$ cat config.mk
export PLATFORM = ihp-sg13g2
export DESIGN_NAME = tt_sweep_capture7
export DESIGN_NICKNAME = d
export VERILOG_FILES = /design/src/rtl/tt_pkg.sv /design/src/rtl/tt_settle_ctr.sv /design/src/rtl/tt_sweep_capture7.sv
export SDC_FILE = /design/constraint.sdc
export NUM_CORES = 1
export LEC_CHECK = 0
export BUFFER_PORTS_ARGS = -buffer_cell sg13g2_buf_2
export CORE_ASPECT_RATIO = 0.7
export CORE_MARGIN = 25
export CORE_UTILIZATION = 40
export DETAILED_ROUTE_END_ITERATION = 10
export PLACE_DENSITY_LB_ADDON = 0.3
export SLEW_MARGIN = 20
export SYNTH_ARGS = -nofsm -noshare
export SYNTH_HDL_FRONTEND = slang
export SYNTH_SLANG_ARGS = --single-unit
$ cat constraint.sdc
create_clock -name clk -period 7.5 [get_ports clk]
set_input_delay 1.5 -clock clk [delete_from_list [all_inputs] [get_ports clk]]
set_output_delay 1.5 -clock clk [all_outputs]
set_load 0.05 [all_outputs]
$ cat src/rtl/tt_pkg.sv
// Shared types and sizes for the 7-input truth-table sweep/capture block.
package tt_pkg;

  localparam int unsigned N_IN    = 7;
  localparam int unsigned TT_BITS = 128;
  localparam int unsigned ONES_W  = 8;

  typedef logic [TT_BITS-1:0] tt_vec_t;

  typedef enum logic [1:0] {
    IDLE = 2'd0,
    RUN  = 2'd1,
    DONE = 2'd2
  } tt_state_t;

  // Counter width able to hold 0..settle-1 (at least one bit).
  function automatic int unsigned ctr_width(input int unsigned settle);
    return (settle > 1) ? $clog2(settle) : 1;
  endfunction

endpackage

$ cat src/rtl/tt_settle_ctr.sv
// Per-vector settle counter; strobes on the last cycle of each SETTLE-cycle window.
module tt_settle_ctr
  import tt_pkg::*;
#(
  parameter int unsigned SETTLE = 1
) (
  input  logic clk,
  input  logic rst,
  input  logic clear,
  input  logic enable,
  output logic strobe_c
);

  localparam int unsigned    CW   = ctr_width(SETTLE);
  localparam logic [CW-1:0]  LAST = CW'(SETTLE - 1);

  logic [CW-1:0] cnt;

  always_ff @(posedge clk or posedge rst) begin
    if (rst) begin
      cnt <= '0;
    end else if (clear) begin
      cnt <= '0;
    end else if (enable) begin
      cnt <= (cnt == LAST) ? '0 : cnt + CW'(1);
    end
  end

  assign strobe_c = enable && (cnt == LAST);

endmodule

$ cat src/rtl/tt_sweep_capture7.sv
// Sweeps all 128 vectors through a 7-input function, captures its truth table,
// ones-count and match against a reference, and hands the result off via valid/ready.
module tt_sweep_capture7
  import tt_pkg::*;
#(
  parameter int unsigned SETTLE = 1
) (
  input  logic                 clk,
  input  logic                 rst,
  input  logic                 start,
  output logic                 busy,
  output logic [N_IN-1:0]      x,
  input  logic                 f_in,
  input  logic [TT_BITS-1:0]   expected_tt,
  output logic                 res_valid,
  input  logic                 res_ready,
  output logic [TT_BITS-1:0]   res_tt,
  output logic [ONES_W-1:0]    res_ones,
  output logic                 res_match
);

  localparam logic [N_IN-1:0] X_LAST = N_IN'(TT_BITS - 1);

  tt_state_t state, next_state;
  tt_vec_t   exp_q;
  tt_vec_t   tt_wr;
  logic      accept_c;
  logic      run_c;
  logic      sample_c;
  logic      last_c;

  tt_settle_ctr #(.SETTLE(SETTLE)) u_settle (
    .clk      (clk),
    .rst      (rst),
    .clear    (accept_c),
    .enable   (run_c),
    .strobe_c (sample_c)
  );

  always_ff @(posedge clk or posedge rst) begin
    if (rst) state <= IDLE;
    else     state <= next_state;
  end

  // Next state plus the table image including the bit being sampled this cycle.
  always_comb begin
    next_state = state;
    accept_c   = 1'b0;
    run_c      = (state == RUN);
    tt_wr      = res_tt;
    tt_wr[x]   = f_in;
    last_c     = sample_c && (x == X_LAST);
    case (state)
      IDLE: if (start) begin
        next_state = RUN;
        accept_c   = 1'b1;
      end
      RUN:  if (last_c)    next_state = DONE;
      DONE: if (res_ready) next_state = IDLE;
      default:             next_state = IDLE;
    endcase
  end

  always_ff @(posedge clk or posedge rst) begin
    if (rst) begin
      x         <= '0;
      busy      <= 1'b0;
      res_valid <= 1'b0;
      res_tt    <= '0;
      res_ones  <= '0;
      res_match <= 1'b0;
      exp_q     <= '0;
    end else begin
      if (accept_c) begin
        x        <= '0;
        busy     <= 1'b1;
        res_tt   <= '0;
        res_ones <= '0;
        exp_q    <= expected_tt;
      end
      if (sample_c) begin
        res_tt   <= tt_wr;
        res_ones <= res_ones + ONES_W'(f_in);
        x        <= x + N_IN'(1);
      end
      // Final vector: the compare must see bit 127 captured on this same edge.
      if (last_c) begin
        busy      <= 1'b0;
        res_valid <= 1'b1;
        res_match <= (tt_wr == exp_q);
      end
      if ((state == DONE) && res_ready) begin
        res_valid <= 1'b0;
      end
    end
  end

endmodule

==> run_summary.xml, run 1 <==
<?xml version="1.0" encoding="UTF-8"?>
<metrics>
  <group name="power">
    <metric name="worst_ir_drop_vdd" unit="mV">4.677</metric>
    <metric name="total_power_divided_by_cell_area" unit="nW/um^2">194.7</metric>
    <metric name="cellLeakagePower" unit="uW">2.616</metric>
  </group>
  <group name="global_route">
    <metric name="first_pass_grt_wire_length" unit="um">127400</metric>
    <metric name="grt_remaining_overflow" unit="">0</metric>
    <metric name="grt_max_degree" unit="">9</metric>
    <metric name="first_global_vias" unit="">15250</metric>
    <metric name="antenna_found_initial" unit="">0</metric>
    <metric name="gr-usage-all-layers" unit="">0.1083</metric>
  </group>
  <group name="synth">
    <metric name="synth.ff_latch_count" unit="">276</metric>
    <metric name="synth-xor-area-share" unit="">0.03757</metric>
    <metric name="yosys-top-cells-area" unit="">sg13g2_dfrbpq_1 (45%), sg13g2_mux2_1 (10%), sg13g2_o21ai_1 (8.9%)</metric>
    <metric name="yosysWarningCount" unit="">1</metric>
    <metric name="synthFlopType" unit="">sg13g2_dfrbpq_1</metric>
    <metric name="synth-compound-area-share" unit="">0.1406</metric>
    <metric name="synth_cells" unit="">1815</metric>
    <metric name="mappedNetlistArea" unit="sq um">29750</metric>
    <metric name="synthDominantAreaCellType" unit="">sg13g2_dfrbpq_1</metric>
    <metric name="synth_top_area_frac" unit="">0.4545</metric>
    <metric name="synth_comb_area_leader" unit="">simple AND/OR/NAND/NOR gates</metric>
    <metric name="yosys-top-cells-count" unit="">sg13g2_o21ai_1 (293), sg13g2_dfrbpq_1 (276), sg13g2_mux2_1 (171), sg13g2_nand2_1 (162), sg13g2_buf_1 (105)</metric>
    <metric name="synth.lib_cells_used.distinct" unit="">36</metric>
    <metric name="synth.net_count" unit="">1948</metric>
    <metric name="synth-simple-area-share" unit="">0.1750</metric>
    <metric name="post_synth.cell_area_avg" unit="sq um">16.39</metric>
    <metric name="yosysMostFrequentCell" unit="">sg13g2_o21ai_1</metric>
    <metric name="synthMuxAreaShare" unit="">0.1050</metric>
    <metric name="synth.yosys.seq_area_share" unit="">0.4545</metric>
  </group>
  <group name="timing">
    <metric name="final_setup_violations" unit="">0</metric>
    <metric name="postLayoutSetupSlackWorst" unit="ps">3796</metric>
    <metric name="slew_headroom" unit="">0.7657</metric>
    <metric name="fanout_violations" unit="">0</metric>
    <metric name="timing.final.crit_period" unit="ps">3704</metric>
    <metric name="setup_repair_after_global_routing_missed_its_margin" unit="">no</metric>
    <metric name="final-hold-violation-count" unit="">0</metric>
    <metric name="min_period_over_period" unit="">0.4939</metric>
    <metric name="slew_viol_final" unit="">0</metric>
    <metric name="final.setup.tns" unit="ps">0</metric>
    <metric name="max_freq" unit="GHz">0.2700</metric>
    <metric name="worst-slew-pin-transition" unit="ps">587.5</metric>
    <metric name="timing.clock.skew" unit="ps">6.962</metric>
  </group>
  <group name="worst_setup_path">
    <metric name="startpoint_type" unit="">input pin</metric>
    <metric name="timing.rr.start" unit="">x[0]</metric>
    <metric name="worst_setup_path_end_kind" unit="">flip-flop</metric>
    <metric name="critical_path_class" unit="">input pin to flip-flop</metric>
    <metric name="worst_r2r_path_depth" unit="">13</metric>
    <metric name="critPathCapture" unit="">res_match</metric>
    <metric name="timing.critical_path.from" unit="">f_in</metric>
    <metric name="rrSetupSlack" unit="ps">4630</metric>
    <metric name="timing.critical_path.required" unit="ps">7650</metric>
    <metric name="cp.arrival" unit="ps">3860</metric>
    <metric name="crit_fanout" unit="">8</metric>
    <metric name="crit-reg2reg-capture" unit="">res_match</metric>
  </group>
  <group name="cts">
    <metric name="htree_levels" unit="">3</metric>
    <metric name="clk_transition_reported_paths" unit="ps">30</metric>
    <metric name="cts_tree" unit="">done</metric>
    <metric name="post_cts_setup_inserts" unit="">0</metric>
    <metric name="cts-resized-gates" unit="">0</metric>
    <metric name="tritoncts_num_sinks" unit="">276</metric>
    <metric name="clk_path_buf_depth" unit="">3</metric>
    <metric name="cts_root_buf" unit="">sg13g2_buf_16</metric>
    <metric name="numCtsBuffers" unit="">44</metric>
    <metric name="latest_clock_arrival_within_the_worst_skew_pair" unit="ps">270</metric>
    <metric name="hold_buffers" unit="">0</metric>
  </group>
  <group name="floorplanning">
    <metric name="die-area" unit="sq um">104600</metric>
    <metric name="design.portCount" unit="">279</metric>
    <metric name="well_tap_count" unit="">0</metric>
    <metric name="die_width" unit="um">376.0</metric>
    <metric name="chipHeight" unit="um">278.2</metric>
    <metric name="std_cell_rows" unit="">59</metric>
    <metric name="initial_core_util" unit="">0.4099</metric>
    <metric name="core_region_area" unit="sq um">72580</metric>
  </group>
  <group name="cells_and_area">
    <metric name="area.growth.synth_to_final" unit="%">13.82</metric>
    <metric name="post_route_cells_drive_above_1_share" unit="">0.1657</metric>
    <metric name="number_of_nets_in_the_finished_design" unit="">2290</metric>
    <metric name="insertedDiodeCount" unit="">0</metric>
    <metric name="fillerInstances" unit="">4306</metric>
  </group>
  <group name="route">
    <metric name="antenna_left" unit="">0</metric>
    <metric name="drcViolationCount" unit="">0</metric>
    <metric name="drt_pre_antenna_iters" unit="">5</metric>
    <metric name="dr_total_vias" unit="">15350</metric>
    <metric name="drt-vias-per-instance" unit="">7.102</metric>
    <metric name="route.detailed.wl_per_inst" unit="um">41.73</metric>
    <metric name="drt_iter0_drc" unit="">1178</metric>
    <metric name="detail_route.wirelength" unit="um">90190</metric>
  </group>
  <group name="job">
    <metric name="maxcap_viol_count" unit="">0</metric>
  </group>
  <group name="worst_hold_path">
    <metric name="worstHoldPathType" unit="">flip-flop to flip-flop</metric>
    <metric name="hold_depth" unit="">2</metric>
  </group>
  <group name="place">
    <metric name="pre_cts_slack" unit="ps">3607</metric>
    <metric name="port_buffers" unit="">278</metric>
    <metric name="place_hpwl" unit="um">74520</metric>
    <metric name="gp_congestion" unit="">0.5886</metric>
  </group>
  <group name="run_status">
    <metric name="status" unit="">finished, final reports clean</metric>
  </group>
</metrics>
-- worst min-delay path by stage --
stage / from / end / slack, ps
floorplan: exp_q[118] / exp_q[118] / 290
global placement: busy / busy / 280
detailed placement: busy / busy / 280
CTS: busy / busy / 290
global route: busy / busy / 310
finish: busy / busy / 290
-- registers in the layout (all words and copies together), names as in the netlist --
signal	cells
x	7
state	2
res_tt	128
res_valid	1
res_match	1
busy	1
exp_q	128
res_ones	8
-- cells by family (layout without fill, tap and decap cells) --
kind of cell / after synthesis / in the layout
xor gates and xnor gates: 77 / 77
AOI/OAI and AO/OA: 443 / 443
muxes: 172 / 172
buffers and inverters: 273 / 619
and+or+nand+nor: 574 / 574
DFF: 276 / 276
-- metrics by stage --
| stage | total power (uW) | area, sq um | cells | utilization | hold WS (ps) |
|---|---|---|---|---|---|
| after floorplan | 4575 | 29750 | 1815 | - | 287.7 |
| after global placement | 5111 | 31630 | 2111 | 0.4358 | 280.9 |
| after detailed placement | 5137 | 31630 | 2111 | 0.4358 | 284.9 |
| after CTS | 6561 | 33870 | 2161 | 0.4666 | 293.2 |
| after global routing | 6832 | 33870 | 2161 | 0.4666 | 311.9 |
| final | 6595 | 33870 | 2161 | 0.4666 | 291.6 |
-- layer usage --
metal,up-vias,GRT usage,wire [um]
Metal2,7387,0.2478,42680
Metal3,705,0.1844,42150
Metal1,7177,-,-
Metal5,-,0.003744,1176
Metal4,79,0.003530,4178
-- layout make-up --
cell class | count | area [sq um] | share of cell area
multi-input cells | 1266 | 13630 | 0.4025
inverters | 84 | 457.2 | 0.01350
clock buffers | 49 | 2223 | 0.06563
repair buffers | 485 | 4024 | 0.1188
clock inverters | 1 | 10.89 | 0.0003215
flip-flops and latches | 276 | 13520 | 0.3992
-- where the power goes --
part           switching, uW  total, uW  internal, uW
combinational           1340       2080           738
sequential               362       3090          2720
clock                    473       1430           951
total                   2180       6600          4410
-- cell usage in the layout, fill, tap and decap left out, types with 12 or more instances in the layout --
| cell type | instances |
|---|---|
| sg13g2_buf_16 | 49 |
| sg13g2_mux2_1 | 171 |
| sg13g2_nor2_1 | 97 |
| sg13g2_nor3_1 | 31 |
| sg13g2_a21oi_1 | 75 |
| sg13g2_nand2b_1 | 20 |
| sg13g2_buf_2 | 278 |
| sg13g2_buf_1 | 207 |
| sg13g2_and2_1 | 45 |
| sg13g2_nand4_1 | 23 |
| sg13g2_inv_1 | 84 |
| sg13g2_dfrbpq_1 | 276 |
| sg13g2_xnor2_1 | 22 |
| sg13g2_or2_1 | 12 |
| sg13g2_nand3_1 | 58 |
| sg13g2_o21ai_1 | 293 |
| sg13g2_nor4_1 | 30 |
| sg13g2_nor2b_1 | 26 |
| sg13g2_a22oi_1 | 63 |
| sg13g2_nand2_1 | 162 |
| sg13g2_nand3b_1 | 21 |
| sg13g2_xor2_1 | 55 |
-- critical path, cell delays in order --
cell and delay, ps:
sg13g2_buf_2 100, sg13g2_buf_1 230, sg13g2_buf_1 230, sg13g2_buf_1 230, sg13g2_buf_1 210, sg13g2_buf_1 220, sg13g2_buf_1 190, sg13g2_xor2_1 90
sg13g2_nand3_1 60, sg13g2_o21ai_1 50, sg13g2_a21oi_1 100, sg13g2_nand4_1 130, sg13g2_or4_1 230, sg13g2_nor4_2 150, sg13g2_a21o_1 140
Note: power is estimated with default switching activity, not from simulation.
==> run 2, diff against run 1 <==
Clock period 7.5 ns to 3.1 ns, I/O delays scaled along.
==> run 2 against run 1 <==
Effect of this change: setup slack lost 3500 ps; clock skew is 0.73 ps lower; wire length up 0.45%; worst hold slack improved by 13 ps; clock power increased by 140%; critical endpoint unchanged; design area is 0.65% higher; sequential power rose by 140%; total power increased by 140%; non-clock buffer count grew 23; die area is the same.
==> run_summary.xml, run 2 (synthesized netlist as in run 1, its figures left out) <==
<?xml version="1.0" encoding="UTF-8"?>
<metrics>
  <group name="power">
    <metric name="combinational_share_of_power" unit="">0.319</metric>
    <metric name="switching_part_of_the_total_power" unit="">0.3309</metric>
    <metric name="switching_power" unit="uW">5300</metric>
    <metric name="worst_ir_drop_vdd" unit="mV">11.39</metric>
    <metric name="cellLeakagePower" unit="uW">2.612</metric>
    <metric name="seqPwrFrac" unit="">0.466</metric>
    <metric name="power.internal" unit="uW">10710</metric>
    <metric name="clock_power_share" unit="">0.215</metric>
    <metric name="total_power_divided_by_cell_area" unit="nW/um^2">469.9</metric>
  </group>
  <group name="global_route">
    <metric name="gr-usage-all-layers" unit="">0.1090</metric>
    <metric name="first_pass_grt_wire_length" unit="um">127400</metric>
    <metric name="grt_max_degree" unit="">9</metric>
    <metric name="first_global_vias" unit="">15300</metric>
    <metric name="grt_remaining_overflow" unit="">0</metric>
    <metric name="antenna_found_initial" unit="">0</metric>
  </group>
  <group name="floorplanning">
    <metric name="die_width" unit="um">376.0</metric>
    <metric name="die-area" unit="sq um">104600</metric>
    <metric name="initial_core_util" unit="">0.4099</metric>
    <metric name="chipHeight" unit="um">278.2</metric>
    <metric name="design.portCount" unit="">279</metric>
    <metric name="well_tap_count" unit="">0</metric>
    <metric name="std_cell_rows" unit="">59</metric>
    <metric name="core_region_area" unit="sq um">72580</metric>
  </group>
  <group name="route">
    <metric name="antenna_left" unit="">0</metric>
    <metric name="drt-vias-per-instance" unit="">6.952</metric>
    <metric name="drcViolationCount" unit="">0</metric>
    <metric name="drt_iter0_drc" unit="">1104</metric>
    <metric name="detail_route.wirelength" unit="um">90600</metric>
    <metric name="dr_total_vias" unit="">15180</metric>
    <metric name="drt_pre_antenna_iters" unit="">5</metric>
    <metric name="route.detailed.wl_per_inst" unit="um">41.48</metric>
  </group>
  <group name="worst_setup_path">
    <metric name="timing.rr.start" unit="">x[4]</metric>
    <metric name="cp.arrival" unit="ps">2940</metric>
    <metric name="rrSetupSlack" unit="ps">320</metric>
    <metric name="crit-reg2reg-capture" unit="">res_match</metric>
    <metric name="worst_setup_path_end_kind" unit="">flip-flop</metric>
    <metric name="crit_fanout" unit="">8</metric>
    <metric name="worst_r2r_path_depth" unit="">12</metric>
    <metric name="startpoint_type" unit="">flip-flop</metric>
    <metric name="critical_path_class" unit="">flip-flop to flip-flop</metric>
    <metric name="timing.critical_path.required" unit="ps">3250</metric>
  </group>
  <group name="cts">
    <metric name="tritoncts_num_sinks" unit="">276</metric>
    <metric name="post_cts_setup_inserts" unit="">0</metric>
    <metric name="hold_buffers" unit="">0</metric>
    <metric name="cts_tree" unit="">done</metric>
    <metric name="cts_root_buf" unit="">sg13g2_buf_16</metric>
    <metric name="latest_clock_arrival_within_the_worst_skew_pair" unit="ps">270</metric>
    <metric name="numCtsBuffers" unit="">44</metric>
    <metric name="htree_levels" unit="">3</metric>
    <metric name="clk_path_buf_depth" unit="">3</metric>
    <metric name="cts-resized-gates" unit="">0</metric>
    <metric name="clk_transition_reported_paths" unit="ps">30</metric>
  </group>
  <group name="run_status">
    <metric name="status" unit="">finished, final reports clean</metric>
  </group>
  <group name="cells_and_area">
    <metric name="finalNonFillerCells" unit="">2184</metric>
    <metric name="insertedDiodeCount" unit="">0</metric>
    <metric name="area.growth.synth_to_final" unit="%">14.57</metric>
    <metric name="final_util" unit="">0.4697</metric>
    <metric name="reg_top3" unit="">exp_q (128), res_tt (128), res_ones (8)</metric>
    <metric name="layout.cells.most_common" unit="">sg13g2_o21ai_1</metric>
    <metric name="final_cell_mix" unit="">sg13g2_o21ai_1 (293), sg13g2_buf_2 (292), sg13g2_dfrbpq_1 (276)</metric>
    <metric name="number_of_nets_in_the_finished_design" unit="">2313</metric>
    <metric name="post_route_cells_drive_above_1_share" unit="">0.1717</metric>
  </group>
  <group name="place">
    <metric name="gp_congestion" unit="">0.5839</metric>
    <metric name="port_buffers" unit="">278</metric>
    <metric name="pre_cts_slack" unit="ps">361.9</metric>
    <metric name="place_hpwl" unit="um">75380</metric>
    <metric name="placed_cells_incl_taps" unit="">2134</metric>
  </group>
  <group name="worst_hold_path">
    <metric name="hold_depth" unit="">2</metric>
    <metric name="worstHoldPathType" unit="">flip-flop to flip-flop</metric>
    <metric name="whs_endpoint" unit="">busy</metric>
    <metric name="timing.hold.worst.start" unit="">busy</metric>
  </group>
  <group name="timing">
    <metric name="timing.clock.skew" unit="ps">6.234</metric>
    <metric name="final-hold-violation-count" unit="">0</metric>
    <metric name="worst-slew-pin-transition" unit="ps">674.6</metric>
    <metric name="slew_viol_final" unit="">0</metric>
    <metric name="postLayoutSetupSlackWorst" unit="ps">318.2</metric>
    <metric name="setup_repair_after_global_routing_missed_its_margin" unit="">no</metric>
    <metric name="final.setup.tns" unit="ps">0</metric>
    <metric name="timing.final.crit_period" unit="ps">2782</metric>
    <metric name="worst_slack_on_hold_paths" unit="ps">304.5</metric>
    <metric name="min_period_over_period" unit="">0.8973</metric>
    <metric name="fanout_violations" unit="">0</metric>
    <metric name="max_freq" unit="GHz">0.3595</metric>
    <metric name="final_setup_violations" unit="">0</metric>
    <metric name="slew_headroom" unit="">0.7310</metric>
  </group>
  <group name="job">
    <metric name="maxcap_viol_count" unit="">0</metric>
  </group>
</metrics>
[run 2: worst max path at each step]
| stage | start | endpoint | slack (ps) |
|---|---|---|---|
| final | x[4] | res_match | 320 |
| after global placement | f_in | res_match | 350 |
| after floorplan | rst | busy | 1060 |
| after global routing | x[4] | res_match | 180 |
| after detailed placement | f_in | res_match | 360 |
| after CTS | x[4] | res_match | 390 |
[run 2: power groups by stage]
stage / clock network [uW] / registers [uW] / logic, uW
global route: 3570 / 7570 / 5440
finish: 3450 / 7460 / 5110
global placement: 0 / 7470 / 4940
CTS: 3450 / 7450 / 5020
detailed placement: 0 / 7480 / 4980
floorplan: 0 / 7790 / 3210
[run 2: stage by stage]
step                      power (uW)  instance area [sq um]
after floorplan                11000                  29760
after global placement         12410                  31850
after detailed placement       12460                  31850
after CTS                      15920                  34090
after global routing           16580                  34090
final                          16020                  34090
[run 2: critical path, stage by stage, from the launching register on]
cell and delay (ps):
sg13g2_dfrbpq_1 230, sg13g2_buf_1 170, sg13g2_nand2b_1 290, sg13g2_buf_1 200, sg13g2_nor2_1 210, sg13g2_buf_1 210
sg13g2_nand2_1 130, sg13g2_mux2_1 160, sg13g2_xor2_1 100, sg13g2_nor4_1 410, sg13g2_nand4_1 270, sg13g2_nor4_2 150
sg13g2_a21o_1 140
[run 2: cell type report]
cell class              instances  area, sq um
clock inverters                 1        10.89
clock buffers                  49         2223
fillers                      4240        38490
flip-flops and latches        276        13520
multi-input cells            1266        13630
inverters                      84        462.7
repair buffers                508         4240
[run 2: routing by layer]
metal / GRT usage / part of all wire / vias to the layer above / wire length, um
Metal5: 0.001323 / 0.0056 / - / 509
Metal4: 0.003002 / 0.045 / 40 / 4095
Metal3: 0.1883 / 0.47 / 629 / 42960
Metal2: 0.2493 / 0.47 / 7305 / 43030
Metal1: - / - / 7209 / -
==> run 3, diff against run 2 <==
Settings changed: SETUP_SLACK_MARGIN set to 0.4.
==> run 3 against run 2 <==
Effect of this change: clock skew barely moved; clock-buffer cell count did not move; total power rose by 0.21%; fmax rose by 7.5%; die area did not move; design area rose by 0.27%; worst hold slack got worse by 0.93 ps; first-iteration DRC count fell by 4.0%; critical endpoint unchanged; largest cell class unchanged.
==> run_summary.xml, run 3 (synthesized netlist as in run 1, its figures left out) <==
<?xml version="1.0" encoding="UTF-8"?>
<metrics>
  <group name="run_status">
    <metric name="status" unit="">finished, final reports clean</metric>
  </group>
  <group name="cts">
    <metric name="htree_levels" unit="">3</metric>
    <metric name="latest_clock_arrival_within_the_worst_skew_pair" unit="ps">270</metric>
    <metric name="clk_transition_reported_paths" unit="ps">30</metric>
    <metric name="tritoncts_num_sinks" unit="">276</metric>
    <metric name="cts_tree" unit="">done</metric>
    <metric name="clk_path_buf_depth" unit="">3</metric>
    <metric name="hold_buffers" unit="">0</metric>
    <metric name="numCtsBuffers" unit="">44</metric>
    <metric name="cts_root_buf" unit="">sg13g2_buf_16</metric>
  </group>
  <group name="cells_and_area">
    <metric name="area.growth.synth_to_final" unit="%">14.88</metric>
    <metric name="reg_top3" unit="">exp_q (128), res_tt (128), res_ones (8)</metric>
    <metric name="fin_area" unit="sq um">34180</metric>
    <metric name="number_of_nets_in_the_finished_design" unit="">2318</metric>
    <metric name="layout.cells.most_common" unit="">sg13g2_o21ai_1</metric>
    <metric name="final_cell_mix" unit="">sg13g2_o21ai_1 (293), sg13g2_buf_2 (292), sg13g2_dfrbpq_1 (276)</metric>
    <metric name="final_util" unit="">0.4709</metric>
    <metric name="finalNonFillerCells" unit="">2189</metric>
    <metric name="insertedDiodeCount" unit="">0</metric>
    <metric name="fillerInstances" unit="">4232</metric>
    <metric name="post_route_cells_drive_above_1_share" unit="">0.1750</metric>
  </group>
  <group name="route">
    <metric name="metal4_length" unit="um">3860</metric>
    <metric name="drt-vias-per-instance" unit="">6.960</metric>
    <metric name="route.detailed.wl_per_inst" unit="um">41.48</metric>
    <metric name="detail_route.wirelength" unit="um">90800</metric>
    <metric name="drcViolationCount" unit="">0</metric>
    <metric name="dr_total_vias" unit="">15240</metric>
    <metric name="drt_pre_antenna_iters" unit="">5</metric>
    <metric name="metal3_wirelength" unit="um">43090</metric>
    <metric name="drt_iter0_drc" unit="">1060</metric>
    <metric name="antenna_left" unit="">0</metric>
    <metric name="metal2Wirelength" unit="um">43250</metric>
  </group>
  <group name="timing">
    <metric name="timing.clock.skew" unit="ps">6.021</metric>
    <metric name="final.setup.tns" unit="ps">0</metric>
    <metric name="timing.final.crit_period" unit="ps">2588</metric>
    <metric name="worst_slack_on_hold_paths" unit="ps">303.6</metric>
    <metric name="worst-slew-pin-transition" unit="ps">645.5</metric>
    <metric name="min_period_over_period" unit="">0.8348</metric>
    <metric name="fanout_violations" unit="">0</metric>
    <metric name="final-hold-violation-count" unit="">0</metric>
    <metric name="slew_viol_final" unit="">0</metric>
    <metric name="slew_headroom" unit="">0.7426</metric>
    <metric name="max_freq" unit="GHz">0.3864</metric>
    <metric name="final_setup_violations" unit="">0</metric>
    <metric name="setup_repair_after_global_routing_missed_its_margin" unit="">no</metric>
  </group>
  <group name="worst_setup_path">
    <metric name="crit_fanout" unit="">8</metric>
    <metric name="critical_path_class" unit="">flip-flop to flip-flop</metric>
    <metric name="worst_r2r_path_depth" unit="">13</metric>
    <metric name="cp.arrival" unit="ps">2740</metric>
    <metric name="startpoint_type" unit="">flip-flop</metric>
    <metric name="worst_setup_path_end_kind" unit="">flip-flop</metric>
    <metric name="timing.rr.start" unit="">x[1]</metric>
    <metric name="timing.critical_path.required" unit="ps">3250</metric>
    <metric name="rrSetupSlack" unit="ps">510</metric>
    <metric name="crit-reg2reg-capture" unit="">res_match</metric>
    <metric name="timing.critical_path.from" unit="">x[1]</metric>
  </group>
  <group name="floorplanning">
    <metric name="core_region_area" unit="sq um">72580</metric>
    <metric name="die_width" unit="um">376.0</metric>
    <metric name="design.portCount" unit="">279</metric>
    <metric name="initial_core_util" unit="">0.4099</metric>
    <metric name="std_cell_rows" unit="">59</metric>
    <metric name="well_tap_count" unit="">0</metric>
    <metric name="chipHeight" unit="um">278.2</metric>
    <metric name="die-area" unit="sq um">104600</metric>
  </group>
  <group name="power">
    <metric name="worst_ir_drop_vdd" unit="mV">11.57</metric>
    <metric name="total_power_divided_by_cell_area" unit="nW/um^2">469.6</metric>
    <metric name="cellLeakagePower" unit="uW">2.608</metric>
  </group>
  <group name="worst_hold_path">
    <metric name="worstHoldPathType" unit="">flip-flop to flip-flop</metric>
    <metric name="hold_depth" unit="">2</metric>
    <metric name="whs_endpoint" unit="">busy</metric>
    <metric name="timing.hold.worst.start" unit="">busy</metric>
  </group>
  <group name="place">
    <metric name="placed_area" unit="sq um">31850</metric>
    <metric name="port_buffers" unit="">278</metric>
    <metric name="placed_cells_incl_taps" unit="">2134</metric>
    <metric name="gp_congestion" unit="">0.5839</metric>
    <metric name="place_hpwl" unit="um">75380</metric>
  </group>
  <group name="global_route">
    <metric name="grt_remaining_overflow" unit="">0</metric>
    <metric name="antenna_found_initial" unit="">0</metric>
    <metric name="grt_max_degree" unit="">9</metric>
    <metric name="first_pass_grt_wire_length" unit="um">127500</metric>
    <metric name="first_global_vias" unit="">15310</metric>
    <metric name="gr-usage-all-layers" unit="">0.1090</metric>
  </group>
  <group name="job">
    <metric name="maxcap_viol_count" unit="">0</metric>
  </group>
</metrics>
[run 3: critical path: stages (launching register included)]
cell and delay, ps:
sg13g2_dfrbpq_1 230, sg13g2_buf_1 160, sg13g2_nand2b_1 190, sg13g2_buf_1 180, sg13g2_nor2_1 240, sg13g2_buf_1 220
sg13g2_buf_1 160, sg13g2_nand2_1 110, sg13g2_mux2_1 180, sg13g2_xnor2_1 100, sg13g2_and4_1 210, sg13g2_nand4_1 160
sg13g2_nor4_2 170, sg13g2_a21o_1 150
[run 3: how the worst max path moves through the flow]
stage | end | slack [ps] | cells past startpoint
finish | res_match | 510 | 13
global route | res_match | 390 | 12
CTS | res_match | 500 | 12
detailed placement | res_match | 360 | 11
global placement | res_match | 350 | 11
floorplan | busy | 1060 | 1
[run 3: routing by layer]
metal | part of all wire | GRT usage | vias up
Metal5 | 0.0067 | 0.001323 | -
Metal4 | 0.043 | 0.003002 | 49
Metal3 | 0.47 | 0.1884 | 620
Metal1 | - | - | 7221
Metal2 | 0.48 | 0.2494 | 7345
[run 3: final cells by class]
type,instances,area (sq um),area share
flip-flops and latches,276,13520,0.3956
clock inverters,1,10.89,0.0003185
repair buffers,513,4284,0.1253
multi-input cells,1266,13680,0.4002
inverters,84,462.7,0.01354
clock buffers,49,2223,0.06503
[run 3: stage by stage]
stage	setup slack, ps	power, uW
finish	512.2	16050
global route	389.6	16620
detailed placement	361.9	12460
CTS	500.5	15920
floorplan	1064	11000
global placement	355.0	12410
[run 3: power breakdown]
part | switching, uW | internal, uW | total [uW]
sequential | 866 | 6590 | 7460
combinational | 3300 | 1830 | 5140
clock | 1150 | 2300 | 3460
[run 3: what timing repair did]
| action | CTS | global route |
|---|---|---|
| pin swaps | 0 | 1 |
| gates resized for setup | 1 | 6 |
| setup buffers | 0 | 5 |
| endpoints found under the setup margin | 1 | 1 |
